This design was run with modified .lib files in place of the original ASAP7 PDK's. Gate delays, capacitances and power were changed (see the excerpt below), so these are not the results of the original ASAP7. The PDK's .lef, .gds and wire RC files are unchanged.

### config.mk
export PLATFORM = asap7
export DESIGN_NAME = i2s_capture
export DESIGN_NICKNAME = d
export VERILOG_FILES = /design/src/rtl/i2s_pkg.sv /design/src/rtl/i2s_edge_sync.sv /design/src/rtl/i2s_capture.sv
export SDC_FILE = /design/constraint.sdc
export NUM_CORES = 1
export LEC_CHECK = 0
export ABC_AREA = 1
export BC_NLDM_LIB_FILES = /design/modified/asap7sc7p5t_AO_RVT_FF_nldm_211120.lib /design/modified/asap7sc7p5t_INVBUF_RVT_FF_nldm_220122.lib /design/modified/asap7sc7p5t_OA_RVT_FF_nldm_211120.lib /design/modified/asap7sc7p5t_SIMPLE_RVT_FF_nldm_211120.lib /design/modified/asap7sc7p5t_SEQ_RVT_FF_nldm_220123.lib
export CAP_MARGIN = 20
export CORE_MARGIN = 3
export CORE_UTILIZATION = 40
export CORNER = BC
export CTS_BUF_LIST = BUFx4_ASAP7_75t_R BUFx8_ASAP7_75t_R
export DETAILED_ROUTE_END_ITERATION = 8
export DONT_BUFFER_PORTS = 1
export HOLD_SLACK_MARGIN = 15.0
export PLACE_DENSITY_LB_ADDON = 0.15
export SETUP_SLACK_MARGIN = 15.0
export SYNTH_ARGS = -nofsm -noshare
export SYNTH_HDL_FRONTEND = slang
export SYNTH_SLANG_ARGS = --single-unit
export TNS_END_PERCENT = 30
### constraint.sdc
# times in ps, capacitances in fF
create_clock -name clk -period 270 [get_ports clk]
set_clock_uncertainty 15 [all_clocks]
set_input_delay 54 -clock clk [delete_from_list [all_inputs] [get_ports clk]]
set_output_delay 54 -clock clk [all_outputs]
set_load 5 [all_outputs]
### src/rtl/i2s_pkg.sv
// -----------------------------------------------------------------------------
// i2s_pkg
// Shared I2S constants and types for the record (capture) and playback paths.
//   I2S_DATA_W  : sample width in bits
//   I2S_ADDR_W  : word-buffer address width (buffer depth 2**I2S_ADDR_W)
//   cap_state_t : capture FSM state encoding
// -----------------------------------------------------------------------------
package i2s_pkg;

    localparam int I2S_DATA_W = 16;
    localparam int I2S_ADDR_W = 5;

    typedef enum logic [1:0] {
        IDLE,
        DELAY,
        SHIFT,
        DONE
    } cap_state_t;

endpackage

### src/rtl/i2s_edge_sync.sv
// -----------------------------------------------------------------------------
// i2s_edge_sync
// Three-flop synchronizer for an asynchronous single-bit input, with
// one-clk rise/fall pulses derived from the two settled stages.
// Ports:
//   clk      in   system clock
//   reset_n  in   asynchronous active-low reset
//   din      in   asynchronous input
//   sync     out  synchronized level (stage 1, aligned with the edge pulses)
//   rise     out  one-clk pulse on a 0->1 transition
//   fall     out  one-clk pulse on a 1->0 transition
// -----------------------------------------------------------------------------
module i2s_edge_sync (
    input  logic clk,
    input  logic reset_n,
    input  logic din,
    output logic sync,
    output logic rise,
    output logic fall
);

    logic [2:0] sync_q;

    always_ff @(posedge clk or negedge reset_n) begin
        if (!reset_n) begin
            sync_q <= '0;
        end else begin
            sync_q <= {sync_q[1:0], din};
        end
    end

    // Stage 1 is the newer settled sample, stage 2 the older one.
    assign sync = sync_q[1];
    assign rise = sync_q[1] & ~sync_q[2];
    assign fall = ~sync_q[1] & sync_q[2];

endmodule

### src/rtl/i2s_capture.sv
// -----------------------------------------------------------------------------
// i2s_capture
// I2S slave receive path: oversamples sclk/ws/sdi on clk, deserializes one
// DATA_W-bit word (MSB first, after the one-bit I2S delay slot) per ws-high
// period and writes it into a 2**ADDR_W word buffer with a wrapping pointer.
// Optional build macro I2S_CAPTURE_PEAK_EN adds a saturating |sample| peak
// meter (peak_level / peak_clr).
// Ports:
//   clk, reset_n        system clock, asynchronous active-low reset
//   en                  capture enable (checked in IDLE, aborts elsewhere)
//   sclk, ws, sdi       I2S bit clock, word select (active high), data
//   wr_en               one-clk buffer write strobe
//   wr_addr, wr_data    buffer write address / captured sample
//   frame_done          one-clk pulse with the write to the last address
//   short_err, err_clr  sticky short-word flag and its clear
//   peak_level, peak_clr  (I2S_CAPTURE_PEAK_EN only) peak |sample| and clear
// -----------------------------------------------------------------------------
module i2s_capture
    import i2s_pkg::*;
#(
    parameter int DATA_W = I2S_DATA_W,
    parameter int ADDR_W = I2S_ADDR_W
) (
    input  logic              clk,
    input  logic              reset_n,
    input  logic              en,
    input  logic              sclk,
    input  logic              ws,
    input  logic              sdi,
    output logic              wr_en,
    output logic [ADDR_W-1:0] wr_addr,
    output logic [DATA_W-1:0] wr_data,
    output logic              frame_done,
    output logic              short_err,
    input  logic              err_clr
`ifdef I2S_CAPTURE_PEAK_EN
    ,
    output logic [DATA_W-2:0] peak_level,
    input  logic              peak_clr
`endif
);

    localparam int CNT_W = $clog2(DATA_W);

    logic sclk_re, sclk_s_unused, sclk_fe_unused;
    logic ws_re, ws_fe, ws_s_unused;
    logic sdi_s, sdi_re_unused, sdi_fe_unused;

    i2s_edge_sync u_sync_sclk (
        .clk     (clk),
        .reset_n (reset_n),
        .din     (sclk),
        .sync    (sclk_s_unused),
        .rise    (sclk_re),
        .fall    (sclk_fe_unused)
    );

    i2s_edge_sync u_sync_ws (
        .clk     (clk),
        .reset_n (reset_n),
        .din     (ws),
        .sync    (ws_s_unused),
        .rise    (ws_re),
        .fall    (ws_fe)
    );

    i2s_edge_sync u_sync_sdi (
        .clk     (clk),
        .reset_n (reset_n),
        .din     (sdi),
        .sync    (sdi_s),
        .rise    (sdi_re_unused),
        .fall    (sdi_fe_unused)
    );

    cap_state_t        state_q, state_d;
    logic [CNT_W-1:0]  bitcnt;
    logic [DATA_W-2:0] shreg;     // only the first DATA_W-1 bits are stored; the last comes straight from sdi_s
    logic [ADDR_W-1:0] ptr;
    logic              do_shift, do_write, clr_cnt, err_set;
    logic              last_bit;

    assign last_bit = (bitcnt == CNT_W'(DATA_W - 1));

    always_ff @(posedge clk or negedge reset_n) begin
        if (!reset_n) begin
            state_q <= IDLE;
        end else begin
            state_q <= state_d;
        end
    end

    // Priority inside a word: en drop, then ws re-entry, then the bit clock
    // (so a final bit coinciding with ws_fe still writes), then ws_fe.
    always_comb begin
        state_d  = state_q;
        do_shift = 1'b0;
        do_write = 1'b0;
        clr_cnt  = 1'b0;
        err_set  = 1'b0;
        case (state_q)
            IDLE: begin
                if (ws_re && en) state_d = DELAY;
            end
            DELAY: begin
                if (!en) begin
                    state_d = IDLE;
                end else if (ws_fe) begin
                    err_set = 1'b1;
                    state_d = IDLE;
                end else if (ws_re) begin
                    state_d = DELAY;
                end else if (sclk_re) begin
                    clr_cnt = 1'b1;
                    state_d = SHIFT;
                end
            end
            SHIFT: begin
                if (!en) begin
                    state_d = IDLE;
                end else if (ws_re) begin
                    state_d = DELAY;
                end else if (sclk_re && last_bit) begin
                    do_shift = 1'b1;
                    do_write = 1'b1;
                    state_d  = ws_fe ? IDLE : DONE;
                end else if (ws_fe) begin
                    err_set = 1'b1;
                    state_d = IDLE;
                end else if (sclk_re) begin
                    do_shift = 1'b1;
                end
            end
            DONE: begin
                if (!en) begin
                    state_d = IDLE;
                end else if (ws_re) begin
                    state_d = DELAY;
                end else if (ws_fe) begin
                    state_d = IDLE;
                end
            end
            default: state_d = IDLE;
        endcase
    end

    always_ff @(posedge clk or negedge reset_n) begin
        if (!reset_n) begin
            bitcnt     <= '0;
            shreg      <= '0;
            ptr        <= '0;
            wr_en      <= 1'b0;
            wr_addr    <= '0;
            wr_data    <= '0;
            frame_done <= 1'b0;
            short_err  <= 1'b0;
        end else begin
            wr_en      <= do_write;
            frame_done <= do_write && (ptr == '1);
            if (clr_cnt) begin
                bitcnt <= '0;
            end else if (do_shift) begin
                bitcnt <= bitcnt + CNT_W'(1);
            end
            if (do_shift) begin
                shreg <= {shreg[DATA_W-3:0], sdi_s};
            end
            if (do_write) begin
                wr_data <= {shreg, sdi_s};
                wr_addr <= ptr;
                ptr     <= ptr + ADDR_W'(1);
            end
            if (err_set) begin
                short_err <= 1'b1;
            end else if (err_clr) begin
                short_err <= 1'b0;
            end
        end
    end

`ifdef I2S_CAPTURE_PEAK_EN
    // Magnitude of a two's-complement sample; the most negative code has no
    // positive counterpart and saturates to the largest magnitude.
    function automatic logic [DATA_W-2:0] sat_abs(input logic [DATA_W-1:0] x);
        logic [DATA_W-1:0] neg;
        neg = -x;
        if (x[DATA_W-1] && (x[DATA_W-2:0] == '0)) return '1;
        else if (x[DATA_W-1]) return neg[DATA_W-2:0];
        else return x[DATA_W-2:0];
    endfunction

    logic [DATA_W-2:0] wr_abs;
    assign wr_abs = sat_abs(wr_data);

    always_ff @(posedge clk or negedge reset_n) begin
        if (!reset_n) begin
            peak_level <= '0;
        end else if (peak_clr) begin
            peak_level <= wr_en ? wr_abs : '0;
        end else if (wr_en && (wr_abs > peak_level)) begin
            peak_level <= wr_abs;
        end
    end
`endif

endmodule

### asap7_excerpts/config.mk
# Some lines of asap7/config.mk
# A value set with ?= is a default, which the design's own settings replace.
export DONT_USE_CELLS          = *x1p*_ASAP7* *xp*_ASAP7*
export DONT_USE_CELLS          += SDF* ICG*
export MIN_ROUTING_LAYER       ?= M2
export MIN_CLK_ROUTING_LAYER   ?= M4
export MAX_ROUTING_LAYER       ?= M7
### asap7_excerpts/tech.lef
# Some lines of asap7/lef/asap7_tech_1x_201209.lef
LAYER M1
  TYPE ROUTING ;
  DIRECTION VERTICAL ;
  PITCH 0.036 ;
  WIDTH 0.018 ;
END M1
LAYER M2
  TYPE ROUTING ;
  DIRECTION HORIZONTAL ;
  WIDTH 0.018 ;
  PITCH 0.045 0.036 ;
END M2
LAYER M3
  TYPE ROUTING ;
  DIRECTION VERTICAL ;
  PITCH 0.036 ;
  WIDTH 0.018 ;
END M3
LAYER M4
  TYPE ROUTING ;
  DIRECTION HORIZONTAL ;
  PITCH 0.048 ;
  WIDTH 0.024 ;
END M4
LAYER M5
  TYPE ROUTING ;
  DIRECTION VERTICAL ;
  PITCH 0.048 ;
  WIDTH 0.024 ;
END M5
LAYER M6
  TYPE ROUTING ;
  DIRECTION HORIZONTAL ;
  PITCH 0.064 ;
  WIDTH 0.032 ;
END M6
LAYER M7
  TYPE ROUTING ;
  DIRECTION VERTICAL ;
  PITCH 0.064 ;
  WIDTH 0.032 ;
  TYPE ROUTING ;
  DIRECTION VERTICAL ;
END M7
# Some lines of asap7/lef/asap7sc7p5t_28_R_1x_220121a.lef
SITE asap7sc7p5t
  CLASS CORE ;
  SIZE 0.054 BY 0.270 ;
END asap7sc7p5t
### asap7_excerpts/setRC.tcl
# Some lines of asap7/setRC.tcl
# Resistance in kohm and capacitance in fF, per um of wire. Final timing uses extracted values instead.
set_layer_rc -layer M2 -resistance 4.62311E-02 -capacitance 1.84542E-01
set_layer_rc -layer M3 -resistance 3.63251E-02 -capacitance 1.53955E-01
set_layer_rc -layer M4 -resistance 2.03083E-02 -capacitance 1.89434E-01
set_layer_rc -layer M5 -resistance 1.93005E-02 -capacitance 1.71593E-01
set_layer_rc -layer M6 -resistance 1.18619E-02 -capacitance 1.76146E-01
set_layer_rc -layer M7 -resistance 1.25311E-02 -capacitance 1.47030E-01
set_wire_rc -signal -resistance 3.23151E-02 -capacitance 1.73323E-01
set_wire_rc -clock -resistance 5.13971E-02 -capacitance 1.44549E-01
### asap7_excerpts/modified/cells.lib
/* modified .lib: these are not the original PDK's values */
/* An excerpt, not the whole library; the values are the modified ones that the flow read. Cells:
   for some kinds of gate, the type with the most total area after synthesis. Some cells of the
   worst setup path after layout are included. Some of that path's arcs have their delay table, with
   only the index points near the path's slews and loads. Of an arc's conditions, only those that
   set its delay on the path are kept. The other tables are samples, cut to their first index
   points. Units and nominal conditions, the same in each file, are given once. Everything else is
   left out. */
/* /design/modified/asap7sc7p5t_AO_RVT_FF_nldm_211120.lib (modified) */
library (asap7sc7p5t_AO_RVT_FF_nldm_211120) {
  delay_model : table_lookup;
  capacitive_load_unit (1,ff);
  leakage_power_unit : "1pW";
  time_unit : "1ps";
  voltage_unit : "1V";
  input_threshold_pct_fall : 50;
  input_threshold_pct_rise : 50;
  nom_voltage : 0.77;
  output_threshold_pct_fall : 50;
  output_threshold_pct_rise : 50;
  slew_lower_threshold_pct_fall : 10;
  slew_lower_threshold_pct_rise : 10;
  slew_upper_threshold_pct_fall : 90;
  slew_upper_threshold_pct_rise : 90;
  lu_table_template (delay_template_7x7_x1) {
    variable_1 : input_net_transition;
    variable_2 : total_output_net_capacitance;
  }
  cell (AO21x1_ASAP7_75t_R) {
    area : 0.08748;
    leakage_power () {
      value : 104.979;
    }
    pin (Y) {
      direction : output;
      function : "(A1 * A2) + (B)";
      max_capacitance : 46.08;
      timing () {
        related_pin : "A1";
        timing_sense : positive_unate;
        timing_type : combinational;
        cell_rise (delay_template_7x7_x1) {
          index_1 ("5, 10");
          index_2 ("0.72, 1.44, 2.88");
          values ( \
            "15.751, 18.6568, 23.8614", \
            "16.8726, 19.783, 24.9807" \
          );
        }
      }
    }
    pin (A1) {
      direction : input;
      capacitance : 0.713009;
    }
    pin (A2) {
      direction : input;
      capacitance : 0.729299;
    }
    pin (B) {
      direction : input;
      capacitance : 0.729632;
    }
  }
}
/* /design/modified/asap7sc7p5t_INVBUF_RVT_FF_nldm_220122.lib (modified) */
library (asap7sc7p5t_INVBUF_RVT_FF_nldm_211120) {
  lu_table_template (delay_template_7x7_x1) {
    variable_1 : input_net_transition;
    variable_2 : total_output_net_capacitance;
  }
  power_lut_template (power_template_7x7_x1) {
    variable_1 : input_transition_time;
    variable_2 : total_output_net_capacitance;
  }
  cell (BUFx3_ASAP7_75t_R) {
    area : 0.08748;
    leakage_power () {
      value : 181.346;
    }
    pin (Y) {
      direction : output;
      function : "A";
      max_capacitance : 92.16;
    }
    pin (A) {
      direction : input;
      capacitance : 0.804475;
    }
  }
  cell (BUFx6f_ASAP7_75t_R) {
    area : 0.1458;
    pin (Y) {
      direction : output;
      function : "A";
      max_capacitance : 184.32;
      timing () {
        related_pin : "A";
        timing_sense : positive_unate;
        timing_type : combinational;
        cell_fall (delay_template_7x7_x1) {
          index_1 ("10, 20");
          index_2 ("23.04, 46.08");
          values ( \
            "19.6595, 27.7017", \
            "22.3106, 30.3741" \
          );
        }
      }
    }
    pin (A) {
      direction : input;
      capacitance : 1.54647;
    }
  }
  cell (INVx1_ASAP7_75t_R) {
    area : 0.04374;
    leakage_power () {
      value : 45.6627;
    }
    pin (Y) {
      direction : output;
      function : "!A";
      max_capacitance : 46.08;
      internal_power () {
        related_pin : "A";
        rise_power (power_template_7x7_x1) {
          index_1 ("5, 10");
          index_2 ("0.72, 1.44");
          values ( \
            "0.17797, 0.183293", \
            "0.171355, 0.174558" \
          );
        }
      }
    }
    pin (A) {
      direction : input;
      capacitance : 0.834134;
    }
  }
  cell (INVx2_ASAP7_75t_R) {
    area : 0.05832;
    pin (Y) {
      direction : output;
      function : "!A";
      max_capacitance : 92.16;
      timing () {
        related_pin : "A";
        timing_sense : negative_unate;
        timing_type : combinational;
        cell_rise (delay_template_7x7_x1) {
          index_1 ("40, 80");
          index_2 ("1.44, 2.88, 5.76");
          values ( \
            "16.5768, 22.5762, 31.9518", \
            "22.2612, 30.4479, 42.934" \
          );
        }
      }
    }
    pin (A) {
      direction : input;
      capacitance : 1.61095;
    }
  }
}
/* /design/modified/asap7sc7p5t_OA_RVT_FF_nldm_211120.lib (modified) */
library (asap7sc7p5t_OA_RVT_FF_nldm_211120) {
  lu_table_template (delay_template_7x7_x1) {
    variable_1 : input_net_transition;
    variable_2 : total_output_net_capacitance;
  }
  cell (OAI21x1_ASAP7_75t_R) {
    area : 0.11664;
    leakage_power () {
      value : 141.025;
    }
    pin (Y) {
      direction : output;
      function : "(!A1 * !A2) + (!B)";
      max_capacitance : 46.08;
      timing () {
        related_pin : "A1";
        timing_sense : negative_unate;
        timing_type : combinational;
        cell_rise (delay_template_7x7_x1) {
          index_1 ("5, 10, 20");
          index_2 ("0.72, 1.44");
          values ( \
            "9.75885, 12.2113", \
            "11.6858, 14.0997", \
            "14.9016, 17.8874" \
          );
        }
      }
    }
    pin (A1) {
      direction : input;
      capacitance : 1.79685;
    }
    pin (A2) {
      direction : input;
      capacitance : 1.56443;
    }
    pin (B) {
      direction : input;
      capacitance : 1.99939;
    }
  }
}
/* /design/modified/asap7sc7p5t_SIMPLE_RVT_FF_nldm_211120.lib (modified) */
library (asap7sc7p5t_SIMPLE_RVT_FF_nldm_250407) {
  lu_table_template (delay_template_7x7) {
    variable_1 : input_net_transition;
    variable_2 : total_output_net_capacitance;
  }
  power_lut_template (power_template_7x7) {
    variable_1 : input_transition_time;
    variable_2 : total_output_net_capacitance;
  }
  cell (AND2x4_ASAP7_75t_R) {
    area : 0.1458;
    pin (Y) {
      direction : output;
      function : "(A * B)";
      max_capacitance : 184.32;
      timing () {
        related_pin : "A";
        timing_sense : positive_unate;
        timing_type : combinational;
        cell_rise (delay_template_7x7) {
          index_1 ("10, 20, 40");
          index_2 ("2.88, 5.76, 11.52");
          values ( \
            "16.9499, 19.7487, 24.5811", \
            "18.8556, 21.671, 26.5382", \
            "21.5747, 24.4448, 29.3864" \
          );
        }
      }
    }
    pin (A) {
      direction : input;
      capacitance : 1.50063;
    }
    pin (B) {
      direction : input;
      capacitance : 1.44611;
    }
  }
  cell (AND3x1_ASAP7_75t_R) {
    area : 0.08748;
    cell_leakage_power : 99.9476;
    leakage_power () {
      value : 99.9476;
    }
    pin (Y) {
      direction : output;
      function : "(A * B * C)";
      max_capacitance : 46.08;
    }
    pin (A) {
      direction : input;
      capacitance : 0.868918;
    }
    pin (B) {
      direction : input;
      capacitance : 0.814555;
    }
    pin (C) {
      direction : input;
      capacitance : 0.858405;
    }
  }
  cell (NAND2x1_ASAP7_75t_R) {
    area : 0.08748;
    cell_leakage_power : 90.5483;
    leakage_power () {
      value : 90.5483;
    }
    pin (Y) {
      direction : output;
      function : "(!A) + (!B)";
      max_capacitance : 46.08;
      timing () {
        related_pin : "B";
        timing_sense : negative_unate;
        timing_type : combinational;
        cell_fall (delay_template_7x7) {
          index_1 ("20, 40");
          index_2 ("1.44, 2.88, 5.76");
          values ( \
            "10.4566, 14.515, 20.9741", \
            "12.8918, 18.26, 26.637" \
          );
        }
      }
    }
    pin (A) {
      direction : input;
      capacitance : 1.44583;
    }
    pin (B) {
      direction : input;
      capacitance : 1.44794;
    }
  }
  cell (NOR2x1_ASAP7_75t_R) {
    area : 0.08748;
    cell_leakage_power : 57.3411;
    leakage_power () {
      value : 57.3411;
    }
    pin (Y) {
      direction : output;
      function : "(!A * !B)";
      max_capacitance : 46.08;
      internal_power () {
        related_pin : "B";
        rise_power (power_template_7x7) {
          index_1 ("5, 10, 20");
          index_2 ("0.72, 1.44, 2.88");
          values ( \
            "0.553638, 0.566433, 0.576723", \
            "0.539413, 0.550023, 0.564006", \
            "0.536899, 0.542283, 0.5512" \
          );
        }
      }
    }
    pin (A) {
      direction : input;
      capacitance : 1.41627;
    }
    pin (B) {
      direction : input;
      capacitance : 1.43545;
    }
  }
  cell (NOR2x2_ASAP7_75t_R) {
    area : 0.1458;
    pin (Y) {
      direction : output;
      function : "(!A * !B)";
      max_capacitance : 92.16;
      timing () {
        related_pin : "A";
        timing_sense : negative_unate;
        timing_type : combinational;
        cell_fall (delay_template_7x7) {
          index_1 ("10, 20, 40");
          index_2 ("1.44, 2.88");
          values ( \
            "8.53113, 10.3671", \
            "10.8228, 13.1502", \
            "13.9153, 16.9766" \
          );
        }
      }
    }
    pin (A) {
      direction : input;
      capacitance : 2.7408;
    }
    pin (B) {
      direction : input;
      capacitance : 2.89455;
    }
  }
  cell (OR3x1_ASAP7_75t_R) {
    area : 0.08748;
    cell_leakage_power : 67.7102;
    leakage_power () {
      value : 67.7102;
    }
    pin (Y) {
      direction : output;
      function : "(A) + (B) + (C)";
      max_capacitance : 46.08;
      timing () {
        related_pin : "A";
        timing_sense : positive_unate;
        timing_type : combinational;
        cell_rise (delay_template_7x7) {
          index_1 ("5, 10");
          index_2 ("0.72, 1.44, 2.88");
          values ( \
            "15.178, 18.3405, 24.268", \
            "17.3161, 20.4826, 26.4216" \
          );
        }
      }
    }
    pin (A) {
      direction : input;
      capacitance : 0.673306;
    }
    pin (B) {
      direction : input;
      capacitance : 0.631583;
    }
    pin (C) {
      direction : input;
      capacitance : 0.665656;
    }
  }
  cell (TIEHIx1_ASAP7_75t_R) {
    area : 0.04374;
    cell_leakage_power : 0.735119;
    leakage_power () {
      value : 0.735119;
    }
    pin (H) {
      direction : output;
      function : "1";
    }
  }
  cell (XOR2x1_ASAP7_75t_R) {
    area : 0.17496;
    pin (Y) {
      direction : output;
      function : "(A * !B) + (!A * B)";
      max_capacitance : 46.08;
      timing () {
        related_pin : "A";
        timing_sense : positive_unate;
        timing_type : combinational;
        when : "!B";
        cell_fall (delay_template_7x7) {
          index_1 ("40, 80");
          index_2 ("2.88, 5.76, 11.52");
          values ( \
            "34.7189, 40.0736, 49.4576", \
            "41.8277, 47.34, 56.8469" \
          );
        }
      }
    }
    pin (A) {
      direction : input;
      capacitance : 1.59842;
    }
    pin (B) {
      direction : input;
      capacitance : 1.5951;
    }
  }
  cell (XOR2x2_ASAP7_75t_R) {
    area : 0.16038;
    cell_leakage_power : 220.808;
    leakage_power () {
      value : 220.808;
    }
    pin (Y) {
      direction : output;
      function : "(A * !B) + (!A * B)";
      max_capacitance : 92.16;
    }
    pin (A) {
      direction : input;
      capacitance : 0.936076;
    }
    pin (B) {
      direction : input;
      capacitance : 1.01684;
    }
  }
}
/* /design/modified/asap7sc7p5t_SEQ_RVT_FF_nldm_220123.lib (modified) */
library (asap7sc7p5t_SEQ_RVT_FF_nldm_220123) {
  lu_table_template (delay_template_7x7) {
    variable_1 : input_net_transition;
    variable_2 : total_output_net_capacitance;
  }
  power_lut_template (passive_power_template_7x1) {
    variable_1 : input_transition_time;
  }
  cell (DFFASRHQNx1_ASAP7_75t_R) {
    area : 0.37908;
    leakage_power () {
      value : 177.324;
    }
    pin (QN) {
      direction : output;
      function : "IQN";
      max_capacitance : 46.08;
      timing () {
        related_pin : "CLK";
        timing_sense : non_unate;
        timing_type : rising_edge;
        cell_fall (delay_template_7x7) {
          index_1 ("10, 20, 40");
          index_2 ("2.88, 5.76, 11.52");
          values ( \
            "43.465, 52.1324, 66.1141", \
            "45.9892, 54.657, 68.6363", \
            "49.713, 58.3879, 72.3757" \
          );
        }
      }
    }
    pin (CLK) {
      direction : input;
      capacitance : 0.508184;
      internal_power () {
        when : "(!D * !RESETN * !SETN * !QN)";
        rise_power (passive_power_template_7x1) {
          index_1 ("5, 10, 20");
          values ( \
            "0.444885, 0.438448, 0.432213" \
          );
        }
      }
    }
    pin (D) {
      direction : input;
      capacitance : 0.629663;
    }
    pin (RESETN) {
      direction : input;
      capacitance : 0.810938;
    }
    pin (SETN) {
      direction : input;
      capacitance : 1.1761;
    }
    ff (IQN,IQNN) {
      clear : "!SETN";
      clocked_on : "CLK";
      next_state : "!D";
      preset : "!RESETN";
    }
  }
}
(results with the modified .lib)
-- Word-level counts from Yosys, hierarchy flattened
Cells that the tools add are included.
Widths: inputs -> output; s select.
- input bits: 7
- register bits: 58
- output and inout port bits: 24
- equal/unequal tests: 7
- reduce and logical (&&, ||, !) cells: 7
- add/subtract/negate cells: 2
- bitwise operators: 6
- multiplexer cells: 37
- operators by type and width (operator ; count):
    $mux 2 ; 12
    $mux 1 ; 21
    $mux 4 ; 2
    $pmux 2 s4 ; 1
    $add 5x1->5 const B ; 1
    $eq 5x5->1 const B ; 1
    $ne 5x5->1 const B ; 1
    $add 4x1->4 const B ; 1
    $eq 2x2->1 const B ; 2
    $eq 4x4->1 const B ; 1
    $reduce_bool 2->1 ; 2
    $and 1x1->1 ; 3
    $logic_and 1x1->1 ; 3
    $not 1->1 ; 3
    $eq 2x1->1 const B ; 1
    $logic_not 2->1 ; 1
    $ne 2x2->1 const B ; 1
    $pmux 1 s2 ; 1
    $reduce_and 2->1 ; 1

-- Logic depth before layout (Yosys ltp)
- depth in word-level cells: 10
- mapped depth: 9
- mapped depth without buffers: 8

-- By module
Synthesis repeated with hierarchy kept, for this count alone.
- cell total of the unflattened synthesis: 275
- area, all modules: 40.999 sq um
- by module, submodules not included (module ; cells each ; instances ; area each (sq um) ; sequential area each (sq um)):
    i2s_capture ; 248 ; 1 ; 36.144 ; 18.954
    i2s_edge_sync ; 9 ; 3 ; 1.618 ; 1.137

-- Worst setup path before layout
No wires, ideal clock.
- kind: input port to flip-flop
- start: input port en
- end: register shreg[5]
- required time: 241.6 ps
- buffers on the path: 2
- setup slack: 30.9 ps
- data arrival time: 210.6 ps
- cell stages on the path: 9
- setup time: 13.4 ps
- path through: BUFx4f > INVx3 > NOR2x1 > AND2x4 > AND2x4 > NOR2x2 > BUFx12f > NOR2x2 > NOR2x2
- cells in the longest elaborated chain, start to end: 2
- RTL lines (what ; line ; text):
    start: declaration ; i2s_capture.sv:26 ; input logic en,
    $mux 1 ; i2s_capture.sv:119 ; if (!en) begin
    $mux 1 ; i2s_capture.sv:101 ; case (state_q)
    end signal: assignment ; i2s_capture.sv:166 ; shreg <= {shreg[DATA_W-3:0], sdi_s};
    end: declaration ; i2s_capture.sv:78 ; logic [DATA_W-2:0] shreg;
No other way between the ends.
A chain may end at the register's enable or synchronous reset.

-- Worst setup path after layout
- start: register u_sync_ws.sync_q[2]
- end: register bitcnt[2]
- cells in the longest elaborated chain, start to end: 7
- RTL lines (what ; line ; text):
    start: declaration ; i2s_edge_sync.sv:22 ; logic [2:0] sync_q;
    start signal: assignment ; i2s_edge_sync.sv:28 ; sync_q <= {sync_q[1:0], din};
    $and 1x1->1 / $not 1->1 (equally long branches) ; i2s_edge_sync.sv:35, i2s_edge_sync.sv:34 ;
    $mux 1 / $and 1x1->1 (equally long branches) ; i2s_capture.sv:127, i2s_edge_sync.sv:34 ;
    $mux 1 (on tied branches) ; i2s_capture.sv:123, i2s_capture.sv:111 ;
    $mux 1 (on tied branches) ; i2s_capture.sv:121, i2s_capture.sv:108 ;
    $mux 1 (on tied branches) ; i2s_capture.sv:119, i2s_capture.sv:106 ;
    $mux 1 ; i2s_capture.sv:101 ;
    $reduce_bool 2->1 (no line) / $mux 4 (equally long branches) ; n/a ;
    end signal: assignment ; i2s_capture.sv:163 ; bitcnt <= bitcnt + CNT_W'(1);
    end: declaration ; i2s_capture.sv:77 ; logic [CNT_W-1:0] bitcnt;
Several ways; a longest one is shown, not always the timed one.

-- The excerpt's cells in the synthesized netlist
- cells by type (cell type ; count ; area of all instances (sq um)):
    DFFASRHQNx1 ; 58 ; 21.987
    NOR2x1 ; 47 ; 4.112
    NOR2x2 ; 22 ; 3.208
    INVx1 ; 53 ; 2.318
    AO21x1 ; 23 ; 2.012
    AND3x1 ; 19 ; 1.662
    NAND2x1 ; 14 ; 1.225
    XOR2x2 ; 5 ; 0.802
    OAI21x1 ; 6 ; 0.700
    BUFx3 ; 4 ; 0.350
    AND2x4 ; 2 ; 0.292
    INVx2 ; 5 ; 0.292
    XOR2x1 ; 1 ; 0.175
    BUFx6f ; 1 ; 0.146
    OR3x1 ; 1 ; 0.087
    TIEHIx1 ; 1 ; 0.044
    other types (11) ; 26 ; 3.310
    total ; 288 ; 42.719

-- Worst setup path after layout, arc by arc
Loads are pin plus wire capacitance. Wire resistance can move a delay away from a plain table lookup.
- kind: flip-flop to flip-flop
- launch clock arrival: 38.7 ps
- arc by arc (cell type ; arc ; transitions ; input wire delay (ps) ; input transition (ps) ; load capacitance (fF) ; cell delay (ps) ; output arrival (ps)):
    DFFASRHQNx1 ; CLK -> QN ; rise -> fall ; 0.0 ; 12.2 ; 7.27 ; 56.1 ; 94.7
    XOR2x1 ; A -> Y ; fall -> fall ; 0.4 ; 44.6 ; 5.36 ; 39.8 ; 135.0
    NOR2x2 ; B -> Y ; fall -> rise ; 0.8 ; 43.8 ; 3.77 ; 17.6 ; 153.4
    AND2x4 ; A -> Y ; rise -> rise ; 0.2 ; 23.4 ; 8.33 ; 24.1 ; 177.7
    NOR2x2 ; A -> Y ; rise -> fall ; 0.5 ; 19.2 ; 1.80 ; 11.2 ; 189.3
    BUFx6f ; A -> Y ; fall -> fall ; 0.2 ; 11.7 ; 43.41 ; 22.7 ; 212.1
    INVx2 ; A -> Y ; fall -> rise ; 8.8 ; 47.6 ; 1.48 ; 17.8 ; 238.7
    NAND2x1 ; B -> Y ; rise -> fall ; 0.1 ; 21.3 ; 1.47 ; 10.7 ; 249.5
    NAND2x1 ; A -> Y ; fall -> rise ; 0.1 ; 13.8 ; 0.66 ; 10.8 ; 260.4
- data arrival time: 260.4 ps
- required time: 281.4 ps
- setup slack: 21.0 ps

(results with the modified .lib)
==> impl_metrics.toml <==
[floorplanning]
die_height_um = 16.3
die_area_um2 = 267
core_area_um2 = 102
initial_core_util_pct = 41.7
die_w_um = 16.3
rows = 37
io_pins = 31

[setup_path]
cp.depth = 8
cp_top_family = "simple AND/OR/NAND/NOR gates"
r2r-start = "u_sync_ws.sync_q[2]"
worst-path-max-fanout = 18
r2r_slack_ps = 21
crit_arrival_ps = 260
crit_type = "reg2reg"
ff2ff_path_depth = 8
worstPathRequired_ps = 281
cp_cell_sequence = "XOR2x1 > NOR2x2 > AND2x4 > NOR2x2 > BUFx6f > INVx2 > NAND2x1 > NAND2x1"
cp.buffers_inverters = 2
cp_slowest_cell = "DFFASRHQNx1"
setup.worst_path.start_class = "flip-flop"
cp-end-kind = "flip-flop"
cpPeakStageDelay_ps = 56
worstSetupStartpoint = "u_sync_ws.sync_q[2]"

[power]
sequentialPowerShare_pct = 46.5
p_leak_nw = 30.9
irDropWorstVdd_uv = 5210
combPwrFrac_pct = 11.8
p_sw_share_pct = 24.0
netSwitchingPower_uw = 203
p_per_area_nw_per_um2 = 17100
internal_power_uw = 645
clkPwrFrac_pct = 41.7
power_uw = 848

[cells_and_area]
multi_input_area_um2 = 16.8
seq_area_um2 = 22.0
antenna_cells = 0
design_area_um2 = 49.7
stdcell_count = 441
area_growth_pct = 16.2
nFillCells = 565
fin_nets = 370
drive_above_1_share_pct = 20.4

[clock_tree]
clock-sinks = 58
cts_tree = "done"
clkLatencyLatePin_ps = 39
numCtsBuffers = 9
htreeDepth = 3
root_buffer = "BUFx4"
path_clk_slew_ps = 12
clock_path_buffers = 2

[placement]
pre_cts_slack_ps = 27.9
gp_congestion = 0.501
hpwlAfterDp_um = 475
place_area_um2 = 46.7
dp.cells = 412
portBuffers = 0

[yosys]
synthCells = 288
synth-simple-area-share_pct = 28.0
synth_top_cell_by_area = "DFFASRHQNx1"
yosysWarnings = 1
syn_area_per_cell_um2 = 0.148
synth_top_area_share_pct = 51.5
synth_comb_area_leader = "simple AND/OR/NAND/NOR gates"
ys_types = 27
synth_area_um2 = 42.7
synthTopCellsByCount = "DFFASRHQNx1 (58), INVx1 (53), NOR2x1 (47)"
yosysMostFrequentCell = "DFFASRHQNx1"
synth_compound_area_share_pct = 8.74
ys_seq_area_share_pct = 51.5
ys.flop_type = "DFFASRHQNx1"
ys_seq_elements = 58
synthAdderAreaFrac_pct = 0
synth_xor_area_share_pct = 2.29
synth_area_leaders = "DFFASRHQNx1 (51%), NOR2x1 (9.6%), NOR2x2 (7.5%)"
async_flop_share_pct = 100

[worst_hold_path]
hold_class = "reg2reg"
min_path_cells = 1
hold_start = "u_sync_ws.sync_q[0]"

[grt]
grt_max_degree = 59
track_usage_pct = 3.26
grt_overflow = 0
grt_pass1_vias = 2309
grt_pass1_wl_um = 1130

[route]
drt_pass1_iterations = 3
wire_per_inst_um = 1.49
drt-initial-drc-count = 57
ant_nets = 0
drc = 0
drt_wl_total_um = 658
vias = 2332
avgViaCountPerCell = 5.29

[timing]
fmax_ghz = 4.02
final.setup.worst_slack_ps = 21.0
post-route-period-util_pct = 92.2
finalSetupTns_ps = 0
slew_headroom_pct = 47.1
hold_violations = 0
slew_viol_final = 0
tightest_slew_ps = 169
period_needed_ps = 249
setup_viol = 0
grt_setup_unrepaired = "false"

[run_status]
status = "completed"

[run]
cap_viol_max_count = 0
-- final cells by class --
class	instances	area share [%]
inverter	59	5.40
tie	58	5.11
clock buffer	14	3.61
sequential	58	44.3
tap	74	4.35
timing repair buffer	19	3.29
multi-input combinational	158	33.8
clock inverter	1	0.147
-- power by group through the flow --
stage | registers, mW | clock network (mW) | logic, mW
2_1_floorplan | 0.396 | 0 | 0.0931
3_3_place_gp | 0.402 | 0 | 0.0861
3_5_place_dp | 0.402 | 0 | 0.0866
4_1_cts | 0.395 | 0.359 | 0.100
5_1_grt | 0.396 | 0.370 | 0.106
6_report | 0.395 | 0.354 | 0.0999
-- kinds of logic (layout without fill, tap and decap cells) --
kind of cell,after synthesis,count (layout)
xor+xnor,6,6
simple gates,115,115
compound gates,37,37
other cells,1,58
buf+inv,71,93
flops,58,58
-- layout by cell type (no fill, tap or decap), drive strengths merged --
master and count:
AND2 5, AND3 19, AO21 23, AOI21 4, AOI22 2, BUF 33, DFFASRHQN 58, INV 60
NAND2 14, NAND3 3, NOR2 69, NOR3 4, OA211 1, OAI21 6, OAI22 1, OR3 1
TIEHI 58, XOR2 6
-- state kept, by name, indices dropped and copies added, names as in the netlist --
signal / cells
state_q: 2
bitcnt: 4
shreg: 15
wr_en: 1
wr_addr: 5
u_sync_sdi.sync_q: 2
u_sync_ws.sync_q: 3
u_sync_sclk.sync_q: 3
ptr: 5
wr_data: 16
frame_done: 1
short_err: 1
-- layer usage --
metal  wire, µm  vias up  global-route usage (%)
M1            -      952                       -
M2          289     1287                    7.31
M3          301       64                    5.85
M4           38       29                    1.35
M5           28        0                    1.48
M6            0        0                       0
M7            0        -                       0
-- metrics by stage --
step           utilization, %  hold WS (ps)
2_1_floorplan               -          17.0
3_3_place_gp             45.6          17.0
3_5_place_dp             45.6          17.6
4_1_cts                  48.4          16.4
5_1_grt                  48.4          15.7
6_report                 48.4          17.2
-- final timing paths --
check                                 endpoint
max reg2reg                          bitcnt[2]
min in group asynchronous           wr_addr[4]
min reg2reg                u_sync_ws.sync_q[1]
min                        u_sync_ws.sync_q[1]
max                                  bitcnt[2]
max in group asynchronous             shreg[6]
-- timing repair --
action	in CTS	in global routing
setup buffers	0	0
endpoints found under the setup margin	0	1
hold buffers	14	0
resized for setup	0	1
endpoints found under the hold margin	63	0
(Power assumes the default switching activity.)
